## src/rtl/adder.sv

```systemverilog
// Registered add/subtract with optional signed saturation.
// Optional carry/overflow flag ports are built when ADDER_FLAGS_EN is defined.
module adder #(
  parameter int DATA_WIDTH = 32,
  parameter bit SATURATE   = 1'b0
) (
  input  logic                  clk,
  input  logic                  rst_n,
  input  logic                  in_valid,
  input  logic [DATA_WIDTH-1:0] a,
  input  logic [DATA_WIDTH-1:0] b,
  input  logic                  sub,
  output logic                  out_valid,
`ifdef ADDER_FLAGS_EN
  output logic [DATA_WIDTH-1:0] result,
  output logic                  carry,
  output logic                  overflow
`else
  output logic [DATA_WIDTH-1:0] result
`endif
);

  localparam int W = DATA_WIDTH;

  localparam logic [W-1:0] MAX_POS = {1'b0, {(W-1){1'b1}}};
  localparam logic [W-1:0] MAX_NEG = {1'b1, {(W-1){1'b0}}};

  logic [W-1:0] b_op;
  logic [W:0]   sum_ext;
  logic [W-1:0] wrapped;
  logic         ovf;
  logic [W-1:0] res_next;

  // Subtract as a + ~b + 1 so one adder serves both operations.
  always_comb begin
    b_op     = sub ? ~b : b;
    sum_ext  = {1'b0, a} + {1'b0, b_op} + {{W{1'b0}}, sub};
    wrapped  = sum_ext[W-1:0];
    ovf      = ((a[W-1] ^ b_op[W-1]) == 1'b0)
             && (wrapped[W-1] != a[W-1]);
    res_next = wrapped;
    if (SATURATE && ovf) begin
      res_next = a[W-1] ? MAX_NEG : MAX_POS;
    end
  end

  // Result register holds its value when no operation is accepted.
  always_ff @(posedge clk or negedge rst_n) begin
    if (!rst_n) begin
      result <= '0;
    end else if (in_valid) begin
      result <= res_next;
    end
  end

  // Valid is the input valid delayed by one cycle.
  always_ff @(posedge clk or negedge rst_n) begin
    if (!rst_n) begin
      out_valid <= 1'b0;
    end else begin
      out_valid <= in_valid;
    end
  end

`ifdef ADDER_FLAGS_EN
  logic carry_next;

  // Carry-out of a+~b+1 is "no borrow", so invert it for subtract.
  always_comb begin
    carry_next = sub ? ~sum_ext[W] : sum_ext[W];
  end

  // Flag registers follow the result register's hold behaviour.
  always_ff @(posedge clk or negedge rst_n) begin
    if (!rst_n) begin
      carry    <= 1'b0;
      overflow <= 1'b0;
    end else if (in_valid) begin
      carry    <= carry_next;
      overflow <= ovf;
    end
  end
`endif

endmodule

```

## config.mk

```make
export PLATFORM = ihp-sg13g2
export DESIGN_NAME = adder
export DESIGN_NICKNAME = d
export VERILOG_FILES = /design/src/rtl/adder.sv
export SDC_FILE = /design/constraint.sdc
export NUM_CORES = 1
export LEC_CHECK = 0
export BUFFER_PORTS_ARGS = -buffer_cell sg13g2_buf_4
export CAP_MARGIN = 40
export CORE_ASPECT_RATIO = 1.75
export CORE_MARGIN = 20
export CORE_UTILIZATION = 54
export CTS_CLUSTER_DIAMETER = 100
export CTS_CLUSTER_SIZE = 7
export DETAILED_ROUTE_END_ITERATION = 10
export PLACE_DENSITY = 0.8
export SETUP_SLACK_MARGIN = 0.15
export SLEW_MARGIN = 20
export SYNTH_ARGS = -nofsm -noshare
export SYNTH_HDL_FRONTEND = slang
export SYNTH_SLANG_ARGS = --single-unit
```

## constraint.sdc

```tcl
create_clock -name clk -period 2 [get_ports clk]
set_clock_uncertainty 0.1 [all_clocks]
set_input_delay 0.1 -clock clk [delete_from_list [all_inputs] [get_ports clk]]
set_output_delay 0.1 -clock clk [all_outputs]
set_load 0.005 [all_outputs]
```

==> results of run 1 <==
==> Yosys cell counts (3+ instances only) <==
cell type | n | area (sq um)
o21ai_1 | 88 | 798
a21oi_1 | 77 | 699
xnor2_1 | 65 | 943
nand2_1 | 45 | 327
nor2_1 | 45 | 327
inv_1 | 35 | 191
dfrbpq_1 | 33 | 1620
xor2_1 | 33 | 479
nand3_1 | 31 | 281
buf_1 | 30 | 218
a22oi_1 | 22 | 239
nor2b_1 | 21 | 191
mux2_1 | 20 | 363
nand2b_1 | 20 | 181
a21o_1 | 18 | 229
and2_1 | 17 | 154
nor3_1 | 17 | 154
buf_8 | 16 | 377
buf_4 | 13 | 189
a221oi_1 | 8 | 116
or2_1 | 8 | 72.6
buf_2 | 6 | 54.4
nor4_1 | 6 | 65.3
or3_1 | 5 | 63.5
nand4_1 | 4 | 43.5
and3_1 | 3 | 38.1
or2_2 | 3 | 32.7
==> power by group through the flow <==
stage / clock network [mW] / logic [mW] / registers [mW]
after floorplan: 0 / 0.676 / 1.18
after global placement: 0 / 1.17 / 1.19
after detailed placement: 0 / 1.21 / 1.19
after CTS: 0.558 / 1.28 / 1.19
after global routing: 0.592 / 1.44 / 1.20
final: 0.555 / 1.33 / 1.19
==> layout by cell type (no fill, tap or decap), types with 5 or more instances in the layout <==
cell type / n
or2_1: 8
nand3_1: 31
xor2_1: 33
buf_4: 95
nand2b_1: 20
nor4_1: 5
mux2_1: 20
dfrbpq_1: 33
nand2_2: 5
a22oi_1: 22
inv_1: 41
buf_1: 236
or3_1: 5
nand2_1: 42
a21oi_2: 14
a21oi_1: 65
and2_1: 16
buf_8: 22
a21o_1: 18
o21ai_1: 88
buf_2: 41
xnor2_1: 65
a221oi_1: 8
nor2b_1: 19
nor3_1: 15
nor2_1: 43
==> through the flow <==
step	setup TNS [ps]	power, mW	area (sq um)
2_1_floorplan	-371	1.85	8720
3_3_place_gp	-1700	2.36	11000
3_5_place_dp	-2370	2.40	11000
4_1_cts	-734	3.03	11900
5_1_grt	-4460	3.23	12100
6_report	-2800	3.08	12100
==> cell type report <==
type,instances,area share
multi-input combinational,570,0.506
timing repair buffer,388,0.323
sequential,33,0.134
clock buffer,9,0.0176
inverter,35,0.0159
clock inverter,7,0.00315
==> critical path, delay by kind of cell <==
| family | cells | cell delay [ps] |
|---|---|---|
| XOR/XNOR | 2 | 240 |
| buffers and inverters | 28 | 1960 |
| multiplexers | 1 | 130 |
==> sequential cells by signal, summed over array words and instances (netlist names) <==
| signal | count |
|---|---|
| result | 32 |
| out_valid | 1 |
==> routing by layer <==
layer	global-route usage	wire [um]	vias to the layer above
Metal2	0.353	13500	2899
Metal4	0.0230	3350	8
Metal1	-	-	3105
Metal5	0	38	-
Metal3	0.127	7920	493
==> what timing repair did <==
action                     CTS  global route
pin swaps                   39            37
resized for setup           26            37
hold buffers                 0             0
setup buffers               66             8
setup endpoints to repair   11            20
==> path summary, 6_finish.rpt <==
kind	to	cells after the start
max reg2reg	result[30]$_DFFE_PN0P_	2
max	result[1]$_DFFE_PN0P_	31
min in group clk	result[29]$_DFFE_PN0P_	2
max in group asynchronous	result[12]$_DFFE_PN0P_	3
min reg2reg	result[16]$_DFFE_PN0P_	2
min	result[31]$_DFFE_PN0P_	1
==> logic make-up after synthesis <==
kind of cell,synth area share
AOI/OAI and AO/OA,0.244
muxes,0.0420
and+or+nand+nor,0.243
DFF,0.187
xor gates and xnor gates,0.165
buffers and inverters,0.119
==> flow_summary.toml, run 1 <==
[drt]
drc_errors = 0
initialDrtViolationCount = 617
wl_per_cell_um = 23.9
viasPerCell = 6.24
routed-via-count = 6505
ant_nets = 0
wl_um = 24900
drtPass1Iterations = 5

[setup_path]
cp_max_fo = 4
cp_slowest_cell = "xnor2_1"
endpoint_kind = "register"
max_stage_delay_ps = 130
cp.arrival_ps = 2440
startpoint = "a[1]"
criticalPathCategory = "in2reg"
r2r_slack_ps = 1350
crit-reg2reg-launch = "result[30]$_DFFE_PN0P_"
cp_common_cell = "buf_1"
crit_path_start_kind = "input pin"
crit_required_ps = 1950

[sta]
setup_viol = 14
max_freq_mhz = 401
worst_hold_slack_ps = 30.5
fin_crit_ps = 2490
timing.final.crit_share = 1.25
timing.final.ws_setup_ps = -491
finalHoldViolCount = 0
worst_pin_slew_ps = 279
report.final.slew_viol_count = 0
drv_fanout = 0
slew_headroom = 0.889
rsz0062_at_grt = "true"

[die]
die_w_um = 136
core_area_sq_um = 15400
dieArea_sq_um = 28100
taps = 0
die_h_um = 207
rows = 43
start_util = 0.560
io_pins = 101

[final_layout]
antenna_cells = 0
drive_gt1_frac = 0.192
syn_to_final_growth_pct = 39.8
layout.nets = 1105
seq_area_sq_um = 1620
n_fill_cell = 654
instances_no_fill = 1042
multi_input_area_sq_um = 6120
fin_util = 0.782

[synth]
ys_types = 35
syn_inst = 703
synth_warnings = 1
synthFlopType = "dfrbpq_1"
syn-num-nets = 771
yosysSeqAreaShare = 0.187
synth_area_sq_um = 8640
ys_seq_elements = 33
avgSynthCellArea_sq_um = 12.3

[global_route]
track_usage = 0.119
antenna_found_initial = 0
grt_overflow = 0
grt_max_degree = 9
grt_pass1_wl_um = 37500
grt_pass1_vias = 5704

[power]
cellPowerDensity_nw_per_um2 = 255
intPower_mw = 2.17
p_comb_frac = 0.433
p_seq_frac = 0.386
switching_power_mw = 0.907
irDropWorstVdd_mv = 4.11
switching_share = 0.295
clkPwrFrac = 0.180
cellLeakagePower_nw = 318

[clock_tree]
clock_latency_ps = 170
clock_path_buffers = 2
cts_root_buf = "buf_8"
h-tree-depth = 3
clkTransAtPathRegs_ps = 30
cts_buffers = 9
clkSinkCount = 33
cts_tree = "built"

[placed_design]
dp_hpwl_um = 18800
pre_cts_ws_ps = -348
port_buffers = 100
dp_cells = 952
routabilityCongestion = 0.538

[run_status]
violations = "setup timing"
outcome = "complete, but fails checks"

[run]
max_cap_viol_count = 0

[worst_hold_path]
hold_path.class = "in2async"
No activity file was read; power rests on OpenSTA's default activity.
==> run 2, diff against run 1 <==
--- a/config.mk
+++ b/config.mk
@@ -9,11 +9,12 @@
 export CAP_MARGIN = 40
 export CORE_ASPECT_RATIO = 1.75
 export CORE_MARGIN = 20
-export CORE_UTILIZATION = 54
-export CTS_CLUSTER_DIAMETER = 100
+export CORE_UTILIZATION = 37
+export CTS_CLUSTER_DIAMETER = 30
 export CTS_CLUSTER_SIZE = 7
 export DETAILED_ROUTE_END_ITERATION = 10
-export PLACE_DENSITY = 0.8
+export GPL_TIMING_DRIVEN = 0
+export PLACE_DENSITY = 0.58
 export SETUP_SLACK_MARGIN = 0.15
 export SLEW_MARGIN = 20
 export SYNTH_ARGS = -nofsm -noshare
==> run 2 against run 1 <==
Compared with the run above: the run still ends with setup timing unresolved; via count decreased by 13%; count of clock-buffer cells in the layout unchanged; critical path depth decreased by 7; first-iteration DRC count decreased by 45%; largest cell class unchanged; clock power increased by 4.1%; cell count decreased by 13%; utilization decreased by 26 points.
==> flow_summary.toml, run 2 (same netlist as run 1, synthesis figures left out) <==
[final_layout]
top_regs = "result: 32 flops, out_valid: 1 flops"
antenna_cells = 0
layout_commonest_cell = "buf_1"
instances_no_fill = 908
final_cell_area_sq_um = 11800
layout_common_cells = "108 x buf_1, 88 x o21ai_1, 75 x buf_4"
layout.nets = 971
syn_to_final_growth_pct = 36.0
drive_gt1_frac = 0.215
fin_util = 0.519
largest_register_ffs = 32
top_register = "result"

[clock_tree]
clkSinkCount = 33
cts_root_buf = "buf_8"
clock_path_buffers = 2
clock_latency_ps = 180
cts_buffers = 9
h-tree-depth = 3
clkTransAtPathRegs_ps = 30
cts_tree = "built"

[drt]
initialDrtViolationCount = 342
wl_um = 24700
viasPerCell = 6.23
drtPass1Iterations = 5
routed-via-count = 5654
wl_per_cell_um = 27.2
ant_nets = 0
drc_errors = 0

[sta]
slew_headroom = 0.860
setup-tns-final_ps = -4790
timing.final.ws_setup_ps = -489
max_freq_mhz = 402
report.final.slew_viol_count = 0
timing.final.crit_share = 1.24
rsz0062_at_grt = "true"
finalHoldViolCount = 0
setup_viol = 15
drv_fanout = 0
worst_pin_slew_ps = 351
fin_crit_ps = 2490
worst_hold_slack_ps = 75.8

[power]
intPower_mw = 2.20
cellPowerDensity_nw_per_um2 = 264
irDropWorstVdd_mv = 6.83
p_seq_frac = 0.383
clkPwrFrac = 0.186
p_comb_frac = 0.430
switching_share = 0.291
switching_power_mw = 0.904
cellLeakagePower_nw = 767

[global_route]
grt_util_metal2 = 0.233
grt_pass1_wl_um = 36900
use_metal4 = 0.00657
grt_max_degree = 9
track_usage = 0.0879
metal3_usage = 0.126
antenna_found_initial = 0
grt_overflow = 0
grt-busiest-layer = "Metal2"
grt_pass1_vias = 5306

[die]
start_util = 0.382
taps = 0
die_w_um = 156
dieArea_sq_um = 37700
io_pins = 101
core_area_sq_um = 22600
die_h_um = 242
rows = 52

[setup_path]
crit_path_start_kind = "input pin"
endpoint_kind = "register"
cp.arrival_ps = 2440
cp_max_fo = 7
criticalPathCategory = "in2reg"
crit_required_ps = 1950

[worst_hold_path]
hold_path.class = "in2reg"

[placed_design]
routabilityCongestion = 0.501
dp_hpwl_um = 19100
port_buffers = 62
dp_cells = 803
placed_cell_area_sq_um = 9890

[run_status]
outcome = "complete, but fails checks"
violations = "setup timing"

[run]
max_cap_viol_count = 0
==> run 2: cell count changes in the layout (fill, tap and decap cells not counted), sizes merged <==
cell and change:
buf -135, dlygate4sd3 +1
==> run 2: what timing repair did <==
item,CTS,global route
endpoints found under the hold margin,1,0
setup endpoints to repair,30,25
gates resized for setup,96,26
pin swaps,52,30
hold buffers,1,0
setup buffers,68,20
==> run 2: path summary, 6_finish.rpt <==
check | startpoint | to | slack, ps | cells after the start
hold reg to reg | result[12]$_DFFE_PN0P_ | result[12]$_DFFE_PN0P_ | 210 | 2
min in group asynchronous | rst_n | result[12]$_DFFE_PN0P_ | 180 | 2
hold / removal | b[0] | result[0]$_DFFE_PN0P_ | 80 | 3
setup / recovery | a[1] | result[23]$_DFFE_PN0P_ | -490 | 24
setup reg to reg | result[30]$_DFFE_PN0P_ | result[30]$_DFFE_PN0P_ | 1330 | 2
max in group asynchronous | rst_n | result[21]$_DFFE_PN0P_ | 1180 | 3
==> run 2: area by class of cell <==
| type | instances | area (sq um) |
|---|---|---|
| plain buffers | 65 | 1130 |
| clock inverters | 7 | 38.1 |
| fillers | 1368 | 10900 |
| flip-flops and latches | 33 | 1620 |
| inverters | 35 | 196 |
| repair buffers | 189 | 2430 |
| multi-input cells | 570 | 6130 |
| clock buffers | 9 | 212 |
==> run 2: per-stage QoR <==
stage	worst slack (ps)	total power, mW
after CTS	-342	3.06
after global placement	-589	2.29
after detailed placement	-1570	2.33
final	-489	3.10
after floorplan	-159	1.85
after global routing	-624	3.28
==> run 2: power by group through the flow <==
stage	clock [mW]	sequential, mW	combinational (mW)
6_report	0.578	1.19	1.34
5_1_grt	0.616	1.21	1.45
2_1_floorplan	0	1.18	0.676
3_3_place_gp	0	1.20	1.09
4_1_cts	0.584	1.19	1.28
3_5_place_dp	0	1.20	1.13
==> run 2: per-layer routing <==
metal | wire length [um] | share of wire | vias to the layer above
Metal5 | 3 | 0.00012 | -
Metal4 | 1800 | 0.073 | 2
Metal3 | 10000 | 0.41 | 259
Metal2 | 12900 | 0.52 | 2557
Metal1 | - | - | 2836
==> run 2: critical path, cell delays in order <==
cell and delay [ps]:
buf_16 60, buf_16 70, nor2b_2 80, a221oi_1 130, a21oi_1 110, or3_2 200, buf_8 80, a221oi_1 180
buf_1 130, nor2_2 40, nor4_2 170, buf_1 110, buf_1 70, buf_1 80, buf_1 70, buf_1 80
buf_1 80, buf_1 70, buf_2 80, nor3_2 40, o21ai_1 120, o21ai_1 90, xor2_1 110, a21oi_1 80
==> run 3, diff against run 2 <==
--- a/config.mk
+++ b/config.mk
@@ -9,12 +9,11 @@
 export CAP_MARGIN = 40
 export CORE_ASPECT_RATIO = 1.75
 export CORE_MARGIN = 20
-export CORE_UTILIZATION = 37
-export CTS_CLUSTER_DIAMETER = 30
+export CORE_UTILIZATION = 54
 export CTS_CLUSTER_SIZE = 7
 export DETAILED_ROUTE_END_ITERATION = 10
 export GPL_TIMING_DRIVEN = 0
-export PLACE_DENSITY = 0.58
+export PLACE_DENSITY = 0.8
 export SETUP_SLACK_MARGIN = 0.15
 export SLEW_MARGIN = 20
 export SYNTH_ARGS = -nofsm -noshare
==> run 3 against run 2 <==
Compared with the run above: the run still ends with setup timing unresolved; combinational power increased by 7%; largest power group unchanged; worst setup slack improved by 55 ps; non-clock buffer count increased by 23; wire length increased by 12%; highest routed layer unchanged; maximum frequency increased by 2.3%; sequential share of layout area decreased by 0.54 points; cell count increased by 2.5%; critical path depth decreased by 4; design area increased by 4.1%; sequential cell count unchanged; via count increased by 15%; global-route usage increased by 3.4 points.
==> flow_summary.toml, run 3 (same netlist as run 1, synthesis figures left out) <==
[setup_path]
endpoint_kind = "register"
cp.arrival_ps = 2390
r2r_slack_ps = 1330
criticalPathCategory = "in2reg"
r2r-end = "result[30]$_DFFE_PN0P_"
cp_max_fo = 8
crit-reg2reg-launch = "result[30]$_DFFE_PN0P_"
rr_worst_depth = 2
crit_path_start_kind = "input pin"
crit_required_ps = 1950

[global_route]
grt-busiest-layer = "Metal2"
antenna_found_initial = 0
track_usage = 0.122
grt_overflow = 0
grt_util_metal2 = 0.346
metal3_usage = 0.146
grt_pass1_wl_um = 37800
grt_max_degree = 9
grt_pass1_vias = 5438
use_metal4 = 0.0213

[worst_hold_path]
hold_path.class = "in2reg"
min_from = "b[0]"
hold_path_depth = 3
hold-path-endpoint = "result[0]$_DFFE_PN0P_"

[final_layout]
largest_register_ffs = 32
layout.nets = 994
drive_gt1_frac = 0.224
top_regs = "result: 32 flops, out_valid: 1 flops"
layout_commonest_cell = "buf_1"
antenna_cells = 0
syn_to_final_growth_pct = 41.6
layout_common_cells = "128 x buf_1, 88 x o21ai_1, 78 x buf_4"
top_register = "result"
final_cell_area_sq_um = 12200

[placed_design]
port_buffers = 62
dp_hpwl_um = 18800
placed_cell_area_sq_um = 9890
routabilityCongestion = 0.534

[clock_tree]
cts_root_buf = "buf_8"
clock_path_buffers = 2
h-tree-depth = 3
clkTransAtPathRegs_ps = 30
clock_latency_ps = 170
cts_buffers = 9
clkSinkCount = 33
cts_tree = "built"

[die]
core_area_sq_um = 15400
dieArea_sq_um = 28100
taps = 0
rows = 43
start_util = 0.560
io_pins = 101
die_w_um = 136
die_h_um = 207

[sta]
drv_fanout = 0
slew_headroom = 0.859
setup_viol = 15
finalHoldViolCount = 0
rsz0062_at_grt = "true"
timing.final.ws_setup_ps = -434
timing.final.crit_share = 1.22
worst_pin_slew_ps = 353
report.final.slew_viol_count = 0
fin_crit_ps = 2430
max_freq_mhz = 411

[power]
cellLeakagePower_nw = 334
cellPowerDensity_nw_per_um2 = 260
totalPowerFinal_mw = 3.18
irDropWorstVdd_mv = 2.63

[run]
max_cap_viol_count = 0

[drt]
viasPerCell = 6.98
wl_metal4_um = 4590
wl_per_cell_um = 29.8
ant_nets = 0
wl_um = 27800
drc_errors = 0
wl_metal2_um = 13800
initialDrtViolationCount = 726
routed-via-count = 6495
dr_wl_metal3_um = 9350
drtPass1Iterations = 5

[run_status]
violations = "setup timing"
outcome = "complete, but fails checks"
run 3: layout make-up:
type                            count  area (sq um)
Buffer                             65          1170
Sequential cell                    33          1620
Inverter                           35           196
Fill cell                         606          3210
Multi-Input combinational cell    570          6210
Timing Repair Buffer              212          2800
Clock inverter                      7          38.1
Clock buffer                        9           212
run 3: repair_timing:
action                                 4_1_cts  5_1_grt
endpoints found under the hold margin        1        1
gates resized for setup                     95       53
hold buffers                                 1        1
cloned                                       0        0
setup endpoints to repair                   31       29
pin swaps                                   38       63
setup buffers                               88       23
run 3: where the power goes:
group          switching (mW)  total (mW)  internal, mW
clock                   0.218       0.559         0.341
sequential             0.0740        1.19          1.12
combinational           0.664        1.43         0.765
total                   0.956        3.18          2.22
run 3: stage by stage:
stage / hold WS, ps / instances / utilization / setup slack [ps] / setup TNS [ps]
after CTS: 1.17 / 907 / 0.757 / -282 / -2190
after global routing: 96.1 / 931 / 0.792 / -553 / -6180
after global placement: 101 / 765 / 0.623 / -497 / -3720
after floorplan: 32.2 / 703 / - / -159 / -371
after detailed placement: 106 / 802 / 0.640 / -1700 / -40500
final: 80.5 / 931 / 0.792 / -434 / -4150
run 3: worst max-delay path: stages:
cell and delay, ps:
buf_8 60, buf_2 110, and2_1 120, o21ai_1 130
a22oi_1 150, or2_2 170, a221oi_1 220, o21ai_1 120
buf_4 110, nor2_2 70, o21ai_1 130, buf_1 100
buf_1 70, buf_1 60, buf_1 60, buf_1 70
buf_1 60, a221oi_1 210, xnor2_1 140, mux2_1 110
run 3: worst max-delay path by stage:
stage               start                      to  slack [ps]
floorplan            a[1]  result[20]$_DFFE_PN0P_        -160
global placement      sub  result[19]$_DFFE_PN0P_        -500
detailed placement    sub  result[16]$_DFFE_PN0P_       -1700
CTS                  a[1]  result[20]$_DFFE_PN0P_        -280
global route         a[9]  result[28]$_DFFE_PN0P_        -550
finish               a[4]  result[22]$_DFFE_PN0P_        -430
run 3: routing by layer:
metal / vias up / share of wire
Metal1: 2880 / -
Metal4: 21 / 0.17
Metal2: 2972 / 0.50
Metal3: 622 / 0.34
Metal5: - / 0.0026
